This design was run with a modified .lib file in place of the original IHP SG13G2 PDK's. Gate delays, capacitances and power were changed (see the excerpt below), so these are not the results of the original IHP SG13G2. The PDK's .lef, .gds and wire RC files are unchanged.

[src/rtl/vis_pkg.sv]
// Shared constants and FSM encoding for the visibility byte framer.
// Header is two sync bytes plus a little-endian 16-bit sequence number.
package vis_pkg;

    localparam int         VIS_WIDTH   = 32;
    localparam logic [7:0] VIS_SYNC0   = 8'hA5;
    localparam logic [7:0] VIS_SYNC1   = 8'h5A;
    localparam int         HDR_LEN     = 4;
    localparam int         ENTRY_BYTES = 8;

    typedef enum logic [1:0] {
        ST_IDLE,
        ST_HDR,
        ST_DATA
    } state_t;

endpackage

[src/rtl/sync_fifo.sv]
// Single-clock FIFO with occupancy count; the head entry is read
// asynchronously so a pop can load its consumer in the same cycle.
module sync_fifo #(
    parameter int DATA_W = 65,
    parameter int ABITS  = 5
) (
    input  logic              clk,
    input  logic              srst,
    input  logic              wr_en,
    input  logic [DATA_W-1:0] wr_data,
    input  logic              rd_en,
    output logic [DATA_W-1:0] rd_data,
    output logic              full,
    output logic              empty,
    output logic [ABITS:0]    level
);

    localparam int DEPTH = 1 << ABITS;

    logic [DATA_W-1:0] mem [DEPTH];
    logic [ABITS-1:0]  wr_ptr_reg;
    logic [ABITS-1:0]  rd_ptr_reg;
    logic [ABITS:0]    level_reg;

    always_ff @(posedge clk) begin
        if (wr_en) begin
            mem[wr_ptr_reg] <= wr_data;
        end
    end

    always_ff @(posedge clk) begin
        if (srst) begin
            wr_ptr_reg <= '0;
            rd_ptr_reg <= '0;
            level_reg  <= '0;
        end else begin
            if (wr_en) wr_ptr_reg <= wr_ptr_reg + 1'b1;
            if (rd_en) rd_ptr_reg <= rd_ptr_reg + 1'b1;
            case ({wr_en, rd_en})
                2'b10:   level_reg <= level_reg + 1'b1;
                2'b01:   level_reg <= level_reg - 1'b1;
                default: level_reg <= level_reg;
            endcase
        end
    end

    assign rd_data = mem[rd_ptr_reg];
    assign full    = (level_reg == (ABITS+1)'(DEPTH));
    assign empty   = (level_reg == '0);
    assign level   = level_reg;

endmodule

[src/rtl/vis_byte_framer.sv]
// Buffers correlator visibilities and serialises each frame as
// SYNC0 SYNC1 seq_lo seq_hi followed by 8 little-endian bytes per entry.
module vis_byte_framer
    import vis_pkg::*;
#(
    parameter int         WIDTH = VIS_WIDTH,
    parameter int         ABITS = 5,
    parameter logic [7:0] SYNC0 = VIS_SYNC0,
    parameter logic [7:0] SYNC1 = VIS_SYNC1
) (
    input  logic             bus_clock,
    input  logic             bus_reset,
    input  logic [WIDTH-1:0] bus_revis_i,
    input  logic [WIDTH-1:0] bus_imvis_i,
    input  logic             bus_valid_i,
    output logic             bus_ready_o,
    input  logic             bus_last_i,
    output logic [7:0]       byte_data_o,
    output logic             byte_valid_o,
    input  logic             byte_ready_i,
    output logic             byte_last_o,
    output logic [15:0]      frame_seq_o,
    output logic [ABITS:0]   level_o
);

    localparam int ENTRY_W = 2*WIDTH + 1;

    logic               ready_en_reg;
    logic               push;
    logic               pop;
    logic               load;
    logic               xfer;
    logic [ENTRY_W-1:0] fifo_rd;
    logic               fifo_full;
    logic               fifo_empty;

    state_t             state_reg, state_next;
    logic [2:0]         cnt_reg, cnt_next;
    logic [2*WIDTH-1:0] shift_reg, shift_next;
    logic               elast_reg, elast_next;
    logic [15:0]        seq_reg, seq_next;
    logic [7:0]         data_reg, data_next;
    logic               valid_reg, valid_next;
    logic               last_reg, last_next;

    // Ready is held low for the cycle after reset so upstream never pushes into a flushing FIFO.
    always_ff @(posedge bus_clock) begin
        if (bus_reset) ready_en_reg <= 1'b0;
        else           ready_en_reg <= 1'b1;
    end

    assign bus_ready_o = ready_en_reg && !fifo_full;
    assign push        = bus_valid_i && bus_ready_o;

    sync_fifo #(
        .DATA_W (ENTRY_W),
        .ABITS  (ABITS)
    ) u_fifo (
        .clk     (bus_clock),
        .srst    (bus_reset),
        .wr_en   (push),
        .wr_data ({bus_last_i, bus_imvis_i, bus_revis_i}),
        .rd_en   (pop),
        .rd_data (fifo_rd),
        .full    (fifo_full),
        .empty   (fifo_empty),
        .level   (level_o)
    );

    always_ff @(posedge bus_clock) begin
        if (bus_reset) begin
            state_reg <= ST_IDLE;
            cnt_reg   <= '0;
            shift_reg <= '0;
            elast_reg <= 1'b0;
            seq_reg   <= '0;
            data_reg  <= '0;
            valid_reg <= 1'b0;
            last_reg  <= 1'b0;
        end else begin
            state_reg <= state_next;
            cnt_reg   <= cnt_next;
            shift_reg <= shift_next;
            elast_reg <= elast_next;
            seq_reg   <= seq_next;
            data_reg  <= data_next;
            valid_reg <= valid_next;
            last_reg  <= last_next;
        end
    end

    always_comb begin
        state_next = state_reg;
        cnt_next   = cnt_reg;
        shift_next = shift_reg;
        elast_next = elast_reg;
        seq_next   = seq_reg;
        data_next  = data_reg;
        valid_next = valid_reg;
        last_next  = last_reg;
        load       = 1'b0;
        pop        = 1'b0;
        xfer       = valid_reg && byte_ready_i;

        case (state_reg)
            ST_IDLE: begin
                if (!fifo_empty) begin
                    data_next  = SYNC0;
                    valid_next = 1'b1;
                    last_next  = 1'b0;
                    cnt_next   = '0;
                    state_next = ST_HDR;
                end
            end
            ST_HDR: begin
                if (xfer) begin
                    cnt_next = cnt_reg + 3'd1;
                    case (cnt_reg)
                        3'd0:    data_next = SYNC1;
                        3'd1:    data_next = seq_reg[7:0];
                        3'd2:    data_next = seq_reg[15:8];
                        default: load = 1'b1;
                    endcase
                    if (cnt_reg == 3'(HDR_LEN-1)) state_next = ST_DATA;
                end
            end
            ST_DATA: begin
                if (xfer) begin
                    if (cnt_reg == 3'(ENTRY_BYTES-1)) begin
                        last_next = 1'b0;
                        if (elast_reg) begin
                            seq_next   = seq_reg + 16'd1;
                            valid_next = 1'b0;
                            state_next = ST_IDLE;
                        end else if (!fifo_empty) begin
                            load = 1'b1;
                        end else begin
                            valid_next = 1'b0;
                        end
                    end else begin
                        shift_next = shift_reg >> 8;
                        data_next  = shift_reg[15:8];
                        cnt_next   = cnt_reg + 3'd1;
                        last_next  = elast_reg && (cnt_reg == 3'(ENTRY_BYTES-2));
                    end
                end else if (!valid_reg && !fifo_empty) begin
                    // Starved mid-frame: resume as soon as the next entry lands.
                    load = 1'b1;
                end
            end
            default: state_next = ST_IDLE;
        endcase

        if (load) begin
            pop        = 1'b1;
            shift_next = fifo_rd[2*WIDTH-1:0];
            elast_next = fifo_rd[2*WIDTH];
            data_next  = fifo_rd[7:0];
            valid_next = 1'b1;
            last_next  = 1'b0;
            cnt_next   = '0;
        end
    end

    always_comb begin
        byte_data_o  = data_reg;
        byte_valid_o = valid_reg;
        byte_last_o  = last_reg;
        frame_seq_o  = seq_reg;
    end

endmodule

[config.mk]
export PLATFORM = ihp-sg13g2
export DESIGN_NAME = vis_byte_framer
export DESIGN_NICKNAME = d
export VERILOG_FILES = /design/src/rtl/vis_pkg.sv /design/src/rtl/sync_fifo.sv /design/src/rtl/vis_byte_framer.sv
export SDC_FILE = /design/constraint.sdc
export NUM_CORES = 2
export LEC_CHECK = 0
export BUFFER_PORTS_ARGS = -buffer_cell sg13g2_buf_2
export CORE_AREA = 20 20 743 891
export CTS_CLUSTER_DIAMETER = 80
export DETAILED_ROUTE_END_ITERATION = 6
export DIE_AREA = 0 0 763 911
export GPL_ROUTABILITY_DRIVEN = 0
export HOLD_SLACK_MARGIN = 0.05
export LIB_FILES = /design/modified/sg13g2_stdcell_typ_1p20V_25C.lib
export PLACE_DENSITY = 0.49
export SYNTH_ARGS = -nofsm -noshare
export SYNTH_HDL_FRONTEND = slang
export SYNTH_SLANG_ARGS = --single-unit
[constraint.sdc]
create_clock -name bus_clock -period 2.9 [get_ports bus_clock]
set_clock_uncertainty 0.1 [all_clocks]
set_input_delay 0.145 -clock bus_clock [delete_from_list [all_inputs] [get_ports bus_clock]]
set_output_delay 0.145 -clock bus_clock [all_outputs]
set_load 0.005 [all_outputs]
[ihp-sg13g2_excerpts/config.mk]
# Some lines of ihp-sg13g2/config.mk
# A value set with ?= is a default, which the design's own settings replace.
export DONT_USE_CELLS += \
sg13g2_lgcp_1 \
sg13g2_sighold \
sg13g2_slgcp_1 \
sg13g2_dfrbp_2
export IO_PLACER_V ?= Metal2
export IO_PLACER_H ?= Metal3
export MIN_ROUTING_LAYER    ?= Metal2
export MAX_ROUTING_LAYER    ?= Metal5
[ihp-sg13g2_excerpts/tech.lef]
# Some lines of ihp-sg13g2/lef/sg13g2_tech.lef
LAYER Metal2
  TYPE ROUTING ;
  DIRECTION VERTICAL ;
  PITCH 0.48 ;
  WIDTH 0.20 ;
END Metal2
LAYER Metal3
  TYPE ROUTING ;
  DIRECTION HORIZONTAL ;
  PITCH 0.42 ;
  WIDTH 0.20 ;
END Metal3
LAYER Metal4
  TYPE ROUTING ;
  DIRECTION VERTICAL ;
  PITCH 0.48 ;
  WIDTH 0.20 ;
END Metal4
LAYER Metal5
  TYPE ROUTING ;
  DIRECTION HORIZONTAL ;
  PITCH 0.42 ;
  WIDTH 0.20 ;
END Metal5
# Some lines of ihp-sg13g2/lef/sg13g2_stdcell.lef
SITE CoreSite
  CLASS CORE ;
  SIZE 0.48 BY 3.78 ;
END CoreSite
[ihp-sg13g2_excerpts/setRC.tcl]
# Some lines of ihp-sg13g2/setRC.tcl
# kohm/um and pF/um, for estimates until the routed wires are extracted.
set_layer_rc -layer Metal2 -resistance 2.53519E-03 -capacitance 1.69121E-04
set_layer_rc -layer Metal3 -resistance 1.54329E-03 -capacitance 1.82832E-04
set_layer_rc -layer Metal4 -resistance 6.31424E-04 -capacitance 1.66454E-04
set_layer_rc -layer Metal5 -resistance 6.84051E-04 -capacitance 8.57431E-05
set_wire_rc -signal -resistance 2.07259E-03 -capacitance 1.73072E-04
set_wire_rc -clock -resistance 2.48603E-03 -capacitance 1.44812E-04
[ihp-sg13g2_excerpts/modified/cells.lib]
/* modified .lib: these are not the original PDK's values */
/* An excerpt, not the whole library; the values are the modified ones that the flow read. It holds,
   for a selection of cell families, the type with the most instances after synthesis. Some cells of
   the worst setup path after layout are included. Some of that path's arcs have their delay table,
   with only the index points near the path's slews and loads. Of an arc's conditions, only those
   that set its delay on the path are kept. The other tables are samples, cut to their first index
   points. Everything else is left out. */
/* /design/modified/sg13g2_stdcell_typ_1p20V_25C.lib (modified) */
library (sg13g2_stdcell_typ_1p20V_25C) {
  delay_model : table_lookup;
  capacitive_load_unit (1,pf);
  leakage_power_unit : "1pW";
  time_unit : "1ns";
  voltage_unit : "1V";
  nom_voltage : 1.2;
  power_lut_template (POWER_7x7ds1) {
    variable_1 : input_transition_time;
    variable_2 : total_output_net_capacitance;
  }
  lu_table_template (TIMING_DELAY_7x7ds1) {
    variable_1 : input_net_transition;
    variable_2 : total_output_net_capacitance;
  }
  power_lut_template (passive_POWER_7x1ds1) {
    variable_1 : input_transition_time;
  }
  cell (sg13g2_a21oi_1) {
    area : 9.072;
    cell_leakage_power : 77.8444;
    pin (Y) {
      direction : "output";
      function : "!((A1*A2)+B1)";
      timing () {
        related_pin : "A1";
        timing_sense : negative_unate;
        timing_type : combinational;
        cell_rise (TIMING_DELAY_7x7ds1) {
          index_1 ("0.0186, 0.0966");
          index_2 ("0.001, 0.0234");
          values ( \
            "0.0623906, 0.237675", \
            "0.0966216, 0.280845" \
          );
        }
      }
    }
    pin (A1) {
      direction : "input";
      capacitance : 0.00337559;
    }
    pin (A2) {
      direction : "input";
      capacitance : 0.00341543;
    }
    pin (B1) {
      direction : "input";
      capacitance : 0.00322368;
    }
  }
  cell (sg13g2_and2_1) {
    area : 9.072;
    cell_leakage_power : 118.345;
    pin (X) {
      direction : "output";
      function : "(A*B)";
      timing () {
        related_pin : "A";
        timing_sense : positive_unate;
        timing_type : combinational;
        cell_rise (TIMING_DELAY_7x7ds1) {
          index_1 ("0.0186, 0.0966, 0.174");
          index_2 ("0.001, 0.0234");
          values ( \
            "0.0934795, 0.190466", \
            "0.138867, 0.237225", \
            "0.168652, 0.268175" \
          );
        }
      }
    }
    pin (A) {
      direction : "input";
      capacitance : 0.00188149;
    }
    pin (B) {
      direction : "input";
      capacitance : 0.00187673;
    }
  }
  cell (sg13g2_buf_1) {
    area : 7.2576;
    cell_leakage_power : 51.849;
    pin (X) {
      direction : "output";
      function : "A";
      internal_power () {
        related_pin : "A";
        rise_power (POWER_7x7ds1) {
          index_1 ("0.0186, 0.0966, 0.174");
          index_2 ("0.001, 0.0234, 0.039");
          values ( \
            "0.0044001, 0.0047158, 0.0047077", \
            "0.00419115, 0.00444991, 0.00450905", \
            "0.0042204, 0.00441023, 0.00441687" \
          );
        }
      }
    }
    pin (A) {
      direction : "input";
      capacitance : 0.00187861;
    }
  }
  cell (sg13g2_buf_4) {
    area : 14.5152;
    pin (X) {
      direction : "output";
      function : "A";
      timing () {
        related_pin : "A";
        timing_sense : positive_unate;
        timing_type : combinational;
        cell_rise (TIMING_DELAY_7x7ds1) {
          index_1 ("0.174, 0.3294");
          index_2 ("0.001, 0.0936");
          values ( \
            "0.245779, 0.382908", \
            "0.321808, 0.468219" \
          );
        }
      }
    }
    pin (A) {
      direction : "input";
      capacitance : 0.00307278;
    }
  }
  cell (sg13g2_dfrbpq_1) {
    area : 48.9888;
    cell_leakage_power : 260.363;
    pin (Q) {
      direction : "output";
      function : "IQ";
    }
    pin (CLK) {
      direction : "input";
      capacitance : 0.00296356;
      internal_power () {
        rise_power (passive_POWER_7x1ds1) {
          index_1 ("0.0186, 0.0966, 0.174");
          values ( \
            "0.0148027, 0.0142851, 0.0143204" \
          );
        }
      }
    }
    pin (D) {
      direction : "input";
      capacitance : 0.00151899;
    }
    pin (RESET_B) {
      direction : "input";
      capacitance : 0.00544273;
    }
    ff (IQ,IQN) {
      clear : "RESET_B'";
      clocked_on : "CLK";
      next_state : "D";
    }
  }
  cell (sg13g2_dfrbpq_2) {
    area : 50.8032;
    pin (Q) {
      direction : "output";
      function : "IQ";
      timing () {
        related_pin : "CLK";
        timing_sense : non_unate;
        timing_type : rising_edge;
        cell_rise (TIMING_DELAY_7x7ds1) {
          index_1 ("0.0186, 0.0966");
          index_2 ("0.001, 0.0468");
          values ( \
            "0.200975, 0.287094", \
            "0.246034, 0.332142" \
          );
        }
      }
    }
    pin (CLK) {
      direction : "input";
      capacitance : 0.00297359;
    }
    pin (D) {
      direction : "input";
      capacitance : 0.00152291;
    }
    pin (RESET_B) {
      direction : "input";
      capacitance : 0.00548987;
    }
    ff (IQ,IQN) {
      clear : "RESET_B'";
      clocked_on : "CLK";
      next_state : "D";
    }
  }
  cell (sg13g2_inv_1) {
    area : 5.4432;
    cell_leakage_power : 44.1022;
    pin (Y) {
      direction : "output";
      function : "!(A)";
      timing () {
        related_pin : "A";
        timing_sense : negative_unate;
        timing_type : combinational;
        cell_rise (TIMING_DELAY_7x7ds1) {
          index_1 ("0.0186, 0.0966, 0.174");
          index_2 ("0.001, 0.0234");
          values ( \
            "0.0217986, 0.0899907", \
            "0.0422234, 0.135022", \
            "0.0524269, 0.170692" \
          );
        }
      }
    }
    pin (A) {
      direction : "input";
      capacitance : 0.00240866;
    }
  }
  cell (sg13g2_mux2_1) {
    area : 18.144;
    cell_leakage_power : 145.34;
    pin (X) {
      direction : "output";
      function : "(!S*A0)+(S*A1)";
      timing () {
        related_pin : "S";
        timing_sense : negative_unate;
        timing_type : combinational;
        when : "(A0 * !A1)";
        cell_fall (TIMING_DELAY_7x7ds1) {
          index_1 ("0.0966, 0.174");
          index_2 ("0.001, 0.0234");
          values ( \
            "0.171992, 0.237997", \
            "0.193266, 0.259153" \
          );
        }
      }
      internal_power () {
        related_pin : "S";
        rise_power (POWER_7x7ds1) {
          index_1 ("0.0186, 0.0966, 0.174");
          index_2 ("0.001, 0.0234");
          values ( \
            "0.0112552, 0.0117271", \
            "0.0111419, 0.0115899", \
            "0.0111032, 0.0114635" \
          );
        }
      }
    }
    pin (A0) {
      direction : "input";
      capacitance : 0.00219663;
    }
    pin (A1) {
      direction : "input";
      capacitance : 0.00227884;
    }
    pin (S) {
      direction : "input";
      capacitance : 0.00398974;
    }
  }
  cell (sg13g2_nand2_1) {
    area : 7.2576;
    cell_leakage_power : 42.2477;
    pin (Y) {
      direction : "output";
      function : "!(A*B)";
    }
    pin (A) {
      direction : "input";
      capacitance : 0.00265506;
    }
    pin (B) {
      direction : "input";
      capacitance : 0.00273987;
    }
  }
  cell (sg13g2_nand3_1) {
    area : 9.072;
    pin (Y) {
      direction : "output";
      function : "!(A*B*C)";
      timing () {
        related_pin : "B";
        timing_sense : negative_unate;
        timing_type : combinational;
        cell_rise (TIMING_DELAY_7x7ds1) {
          index_1 ("0.0186, 0.0966, 0.174");
          index_2 ("0.001, 0.0234, 0.039");
          values ( \
            "0.0392845, 0.123817, 0.181441", \
            "0.0758725, 0.181443, 0.240624", \
            "0.0959333, 0.227969, 0.293351" \
          );
        }
      }
    }
    pin (A) {
      direction : "input";
      capacitance : 0.00264939;
    }
    pin (B) {
      direction : "input";
      capacitance : 0.00276873;
    }
    pin (C) {
      direction : "input";
      capacitance : 0.00274084;
    }
  }
  cell (sg13g2_nor2_1) {
    area : 7.2576;
    cell_leakage_power : 65.5096;
    pin (Y) {
      direction : "output";
      function : "!(A+B)";
    }
    pin (A) {
      direction : "input";
      capacitance : 0.00304068;
    }
    pin (B) {
      direction : "input";
      capacitance : 0.00291906;
    }
  }
  cell (sg13g2_nor2_2) {
    area : 10.8864;
    pin (Y) {
      direction : "output";
      function : "!(A+B)";
      timing () {
        related_pin : "B";
        timing_sense : negative_unate;
        timing_type : combinational;
        cell_rise (TIMING_DELAY_7x7ds1) {
          index_1 ("0.0966, 0.174");
          index_2 ("0.001, 0.0234");
          values ( \
            "0.088726, 0.229176", \
            "0.106891, 0.277974" \
          );
        }
      }
    }
    pin (A) {
      direction : "input";
      capacitance : 0.00580332;
    }
    pin (B) {
      direction : "input";
      capacitance : 0.00560432;
    }
  }
  cell (sg13g2_o21ai_1) {
    area : 9.072;
    cell_leakage_power : 70.9184;
    pin (Y) {
      direction : "output";
      function : "!((A1+A2)*B1)";
      timing () {
        related_pin : "A1";
        timing_sense : negative_unate;
        timing_type : combinational;
        cell_rise (TIMING_DELAY_7x7ds1) {
          index_1 ("0.0186, 0.0966");
          index_2 ("0.001, 0.0234, 0.039");
          values ( \
            "0.101599, 0.339913, 0.503096", \
            "0.144929, 0.389169, 0.552781" \
          );
        }
      }
    }
    pin (A1) {
      direction : "input";
      capacitance : 0.0030344;
    }
    pin (A2) {
      direction : "input";
      capacitance : 0.00300654;
    }
    pin (B1) {
      direction : "input";
      capacitance : 0.00288867;
    }
  }
  cell (sg13g2_or2_1) {
    area : 9.072;
    cell_leakage_power : 70.0859;
    pin (X) {
      direction : "output";
      function : "(A+B)";
    }
    pin (A) {
      direction : "input";
      capacitance : 0.00274031;
    }
    pin (B) {
      direction : "input";
      capacitance : 0.0025498;
    }
  }
  cell (sg13g2_or2_2) {
    area : 10.8864;
    pin (X) {
      direction : "output";
      function : "(A+B)";
      timing () {
        related_pin : "A";
        timing_sense : positive_unate;
        timing_type : combinational;
        cell_fall (TIMING_DELAY_7x7ds1) {
          index_1 ("0.0966, 0.174, 0.3294, 0.6408");
          index_2 ("0.001, 0.0468");
          values ( \
            "0.282791, 0.430467", \
            "0.327084, 0.476777", \
            "0.396844, 0.553327", \
            "0.499107, 0.667863" \
          );
        }
      }
    }
    pin (A) {
      direction : "input";
      capacitance : 0.00272626;
    }
    pin (B) {
      direction : "input";
      capacitance : 0.00253483;
    }
  }
  cell (sg13g2_tiehi) {
    area : 7.2576;
    cell_leakage_power : 57.4854;
    pin (L_HI) {
      direction : "output";
      function : "1";
    }
  }
  cell (sg13g2_xnor2_1) {
    area : 14.5152;
    cell_leakage_power : 105.174;
    pin (Y) {
      direction : "output";
      function : "!(A^B)";
      timing () {
        related_pin : "A";
        timing_sense : non_unate;
        timing_type : combinational;
        cell_rise (TIMING_DELAY_7x7ds1) {
          index_1 ("0.0186, 0.0966, 0.174");
          index_2 ("0.001, 0.0234, 0.039");
          values ( \
            "0.056028, 0.192007, 0.284637", \
            "0.0843959, 0.22514, 0.318145", \
            "0.102019, 0.253758, 0.347566" \
          );
        }
      }
    }
    pin (A) {
      direction : "input";
      capacitance : 0.00500339;
    }
    pin (B) {
      direction : "input";
      capacitance : 0.0045286;
    }
  }
}
The following results are with the modified .lib, not the original.
**The excerpt's cells in the synthesized netlist**

Instances and area:

| cell | count | area of all instances (um^2) |
|---|---|---|
| dfrbpq_1 | 2190 | 107285.5 |
| mux2_1 | 2164 | 39263.6 |
| buf_1 | 319 | 2315.2 |
| buf_4 | 124 | 1799.9 |
| nor2_1 | 123 | 892.7 |
| o21ai_1 | 88 | 798.3 |
| nand2_1 | 54 | 391.9 |
| a21oi_1 | 43 | 390.1 |
| inv_1 | 21 | 114.3 |
| xnor2_1 | 17 | 246.8 |
| nand3_1 | 13 | 117.9 |
| or2_1 | 10 | 90.7 |
| and2_1 | 8 | 72.6 |
| nor2_2 | 6 | 65.3 |
| or2_2 | 1 | 10.9 |
| tiehi | 1 | 7.3 |
| other types (25) | 1225 | 33685.4 |
| total | 6407 | 187548.4 |

**Cell delays on the worst setup path of the routed design**

With extracted wires. A load is pins plus wire; the timer also models wire resistance, so a delay can differ from the table's value at that load.

- Path type: register to register
- Clock arrival at the launching flip-flop: 0.8298 ns

Arcs:

| cell | pins | edges | input wire delay (ns) | slew at the input (ns) | fanout | output load (pF) | arc delay (ns) | output arrival (ns) |
|---|---|---|---|---|---|---|---|---|
| dfrbpq_2 | CLK to Q | rise to rise | 0.0000 | 0.0462 | 2 | 0.0102 | 0.2341 | 1.0640 |
| nor3_2 | B to Y | rise to fall | 0.0001 | 0.0421 | 4 | 0.0151 | 0.0899 | 1.1540 |
| nand3_1 | B to Y | fall to rise | 0.0002 | 0.0706 | 2 | 0.0104 | 0.1050 | 1.2591 |
| nand3_1 | A to Y | rise to fall | 0.0002 | 0.0862 | 2 | 0.0135 | 0.1961 | 1.4554 |
| or2_2 | A to X | fall to fall | 0.0002 | 0.1817 | 8 | 0.0397 | 0.4567 | 1.9124 |
| buf_1 | A to X | fall to fall | 0.0007 | 0.1710 | 1 | 0.0162 | 0.2491 | 2.1621 |
| nor2_2 | B to Y | fall to rise | 0.0004 | 0.1063 | 2 | 0.0145 | 0.1779 | 2.3404 |
| buf_4 | A to X | rise to rise | 0.0002 | 0.2054 | 2 | 0.0542 | 0.3393 | 2.6799 |
| buf_8 | A to X | rise to rise | 0.0036 | 0.1281 | 5 | 0.0887 | 0.2388 | 2.9223 |
| buf_2 | A to X | rise to rise | 0.0020 | 0.1015 | 3 | 0.0383 | 0.2644 | 3.1887 |
| mux2_1 | S to X | rise to fall | 0.0012 | 0.1519 | 1 | 0.0036 | 0.1947 | 3.3845 |

- Data arrival time: 3.3846 ns
- Required time: 3.4920 ns
- Setup slack: 0.1074 ns

The following results are with the modified .lib, not the original.
==> flow_summary.toml <==
[run_status]
status = "completed"

[grt]
grt_start_max_net_pins = 9
antenna_found_initial = 18
grt-ovfl-total = 0
grt_pass1_wl_um = 597300
grt_pass1_vias = 64980
track_usage_pct = 7.687

[drt]
wl_metal4_um = 3616
viasPerCell = 6.023
routedWlPerCell_um = 44.07
drcViolationCount = 0
drt_iter0_drc = 2249
vias = 58420
dr.pass1.iters = 4
wirelength_um = 427500
antenna_left = 0
metal3_length_um = 196700
wl_metal2_um = 227000

[layout]
area_growth_pct = 21.04
stdcell_count = 9699
final_util_pct = 36.30
fillers = 37450
fin_nets = 9716
largest_register_ffs = 2080
drive_gt1_share_pct = 12.71

[sta]
setup_tns_ns = 0
period_needed_ns = 2.793
worst_slew_pin_slew_ns = 0.6242
final_max_slew_viol_count = 0
relSlewSlack_pct = 75.11
layout_setup_ws_ns = 0.1074
drv_fanout = 0
setup_viol = 0
hold_viol = 0
period_share_pct = 96.30
rsz0062_at_grt = "true"
fmax_mhz = 358.1

[yosys]
ys_top_cells_by_area = "dfrbpq_1, mux2_1, mux4_1, buf_8, buf_1"
netlist_instances = 6407
synthesis.area_um2 = 187500
yosysWarnings = 1
yosysUniqueCellTypes = 41
synth_seq_cells = 2190
yosysTopAreaCell = "dfrbpq_1"
syn_avg_cell_area_um2 = 29.27
ys_seq_area_share_pct = 57.20
ys_dominant_reg_cell = "dfrbpq_1"
synth_top_cell_area_share_pct = 57.20
yosysMostFrequentCell = "dfrbpq_1"
synth_common_cells = "dfrbpq_1, mux2_1, mux4_1"

[floorplanning]
fp.dieArea_um2 = 695100
io_pins = 102
start_util_pct = 29.99
num_rows = 229
coreArea_um2 = 625300
die_w_um = 763
taps = 0
die_y_um = 911

[critical_path]
timing.critical_path.slowest_stage_cell = "or2_2"
cp-startpoint = "u_fifo.level[3]$_SDFFE_PP0P_"
r2r_start = "u_fifo.level[3]$_SDFFE_PP0P_"
rrSetupSlack_ns = 0.11
crit_type = "reg -> reg"
cp_common_cell = "nand3_1"
end_kind = "flop"
cp_cell_sequence = "nor3_2, nand3_1, nand3_1, or2_2, buf_1, nor2_2, buf_4, buf_8, buf_2, mux2_1"
r2r-end = "u_fifo.mem[31][3]$_DFFE_PP_"
cp-start-kind = "flop"
slowest_delay_ns = 0.46
endpoint = "u_fifo.mem[31][3]$_DFFE_PP_"
r2r_cells = 10
cp.arrival_ns = 3.38
required_ns = 3.49
crit_fanout = 8

[placed_design]
port-buffer-count = 101
place_hpwl_um = 323700
place_ws_ns = -0.9492
dpl.cell_count = 9153

[hold_path]
hp-class = "in -> reg"

[pwr]
power.density_nw_per_um2 = 368.2
p_leak_nw = 24940
vdd_drop_max_v = 0.004939

[cts]
htree_num_levels = 6
cts_buffers = 349
tritoncts = "built"
insertion_delay_ns = 0.84
clkTransAtPathRegs_ns = 0.05
clock-sinks = 2190
cts_max_path_buffers = 4
root_buffer = "buf_16"

[run]
drv_cap = 0
per-layer routing:
metal	GRT usage, %	part of all wire, %
Metal2	17.99	53
Metal3	13.09	46
Metal4	0.05392	0.85
Metal5	0	0.043
stage by stage:
step           hold WS, ns  cell area, um2  total power [mW]
6_report            0.2481          227000             83.58
3_5_place_dp        0.2478          203000             59.40
5_1_grt            0.05188          227000             85.17
4_1_cts            0.05092          224600             83.74
3_3_place_gp        0.2462          203000             59.37
2_1_floorplan       0.2258          203400             58.73
worst min-delay path by stage:
stage,endpoint,from,slack (ns),cells past startpoint
2_1_floorplan,shift_reg[57]$_SDFFE_PP0P_,shift_reg[57]$_SDFFE_PP0P_,0.23,2
4_1_cts,u_fifo.mem[9][64]$_DFFE_PP_,bus_last_i,0.05,3
3_5_place_dp,u_fifo.mem[26][21]$_DFFE_PP_,u_fifo.mem[26][21]$_DFFE_PP_,0.25,1
3_3_place_gp,u_fifo.mem[22][7]$_DFFE_PP_,u_fifo.mem[22][7]$_DFFE_PP_,0.25,1
5_1_grt,u_fifo.mem[10][45]$_DFFE_PP_,bus_imvis_i[13],0.05,3
6_report,u_fifo.mem[4][26]$_DFFE_PP_,bus_revis_i[26],0.25,3
power by group:
| group | internal, mW | switching [mW] | total, mW |
|---|---|---|---|
| registers | 55.9 | 0.249 | 56.2 |
| logic | 1.31 | 1.20 | 2.51 |
| clock network | 15.2 | 9.64 | 24.9 |
| total | 72.5 | 11.1 | 83.6 |
worst max-delay path, delay by kind of cell (launching register included):
kind / cells / cell delay (ns)
buf+inv: 4 / 1.09
simple gates: 5 / 1.03
flops: 1 / 0.23
mux: 1 / 0.19
layout by cell type (no fill, tap or decap), types with 17 or more instances in the layout:
master,Yosys,layout
xnor2_1,17,17
o21ai_1,88,88
dfrbpq_1,2190,2179
a21oi_1,43,42
nor2_1,123,114
nor2b_1,26,26
buf_16,46,410
buf_2,141,430
buf_1,319,652
a22oi_1,19,19
mux4_1,626,626
tiehi,1,2190
nor3_1,118,111
inv_1,21,20
nand2_1,54,44
buf_4,124,157
mux2_1,2164,2164
buf_8,167,160
dlygate4sd3_1,0,89
layout make-up:
cell class                 instances  area, um2  area share [%]
inverter                          22      123.4         0.05435
clock inverter                     1      10.89        0.004796
multi-input combinational       3397      68930           30.36
antenna                            1      5.443        0.002398
sequential                      2190     107300           47.27
clock buffer                     401      18010           7.934
tie                             2190      15890           7.002
timing repair buffer            1497      16730           7.369
what timing repair did:
| action | in CTS | in global routing |
|---|---|---|
| gates resized for setup | 355 | 330 |
| hold buffers | 89 | 0 |
| endpoints found under the setup margin | 1408 | 1562 |
| hold endpoints to repair | 1995 | 0 |
| pin swaps | 14 | 25 |
| setup buffers | 27 | 34 |
cell families (layout without fill, tap and decap cells):
| logic type | count (synthesis) | after routing | share of synthesized area (%) |
|---|---|---|---|
| AO/OA/AOI/OAI | 158 | 158 | 0.8036 |
| XOR/XNOR | 25 | 25 | 0.1935 |
| buffers and inverters | 819 | 1921 | 6.154 |
| flip-flops | 2190 | 2190 | 57.20 |
| multiplexers | 2790 | 2790 | 33.65 |
| other | 1 | 2191 | 0.003870 |
| AND/OR/NAND/NOR | 424 | 424 | 1.988 |
(Power assumes the default switching activity.)
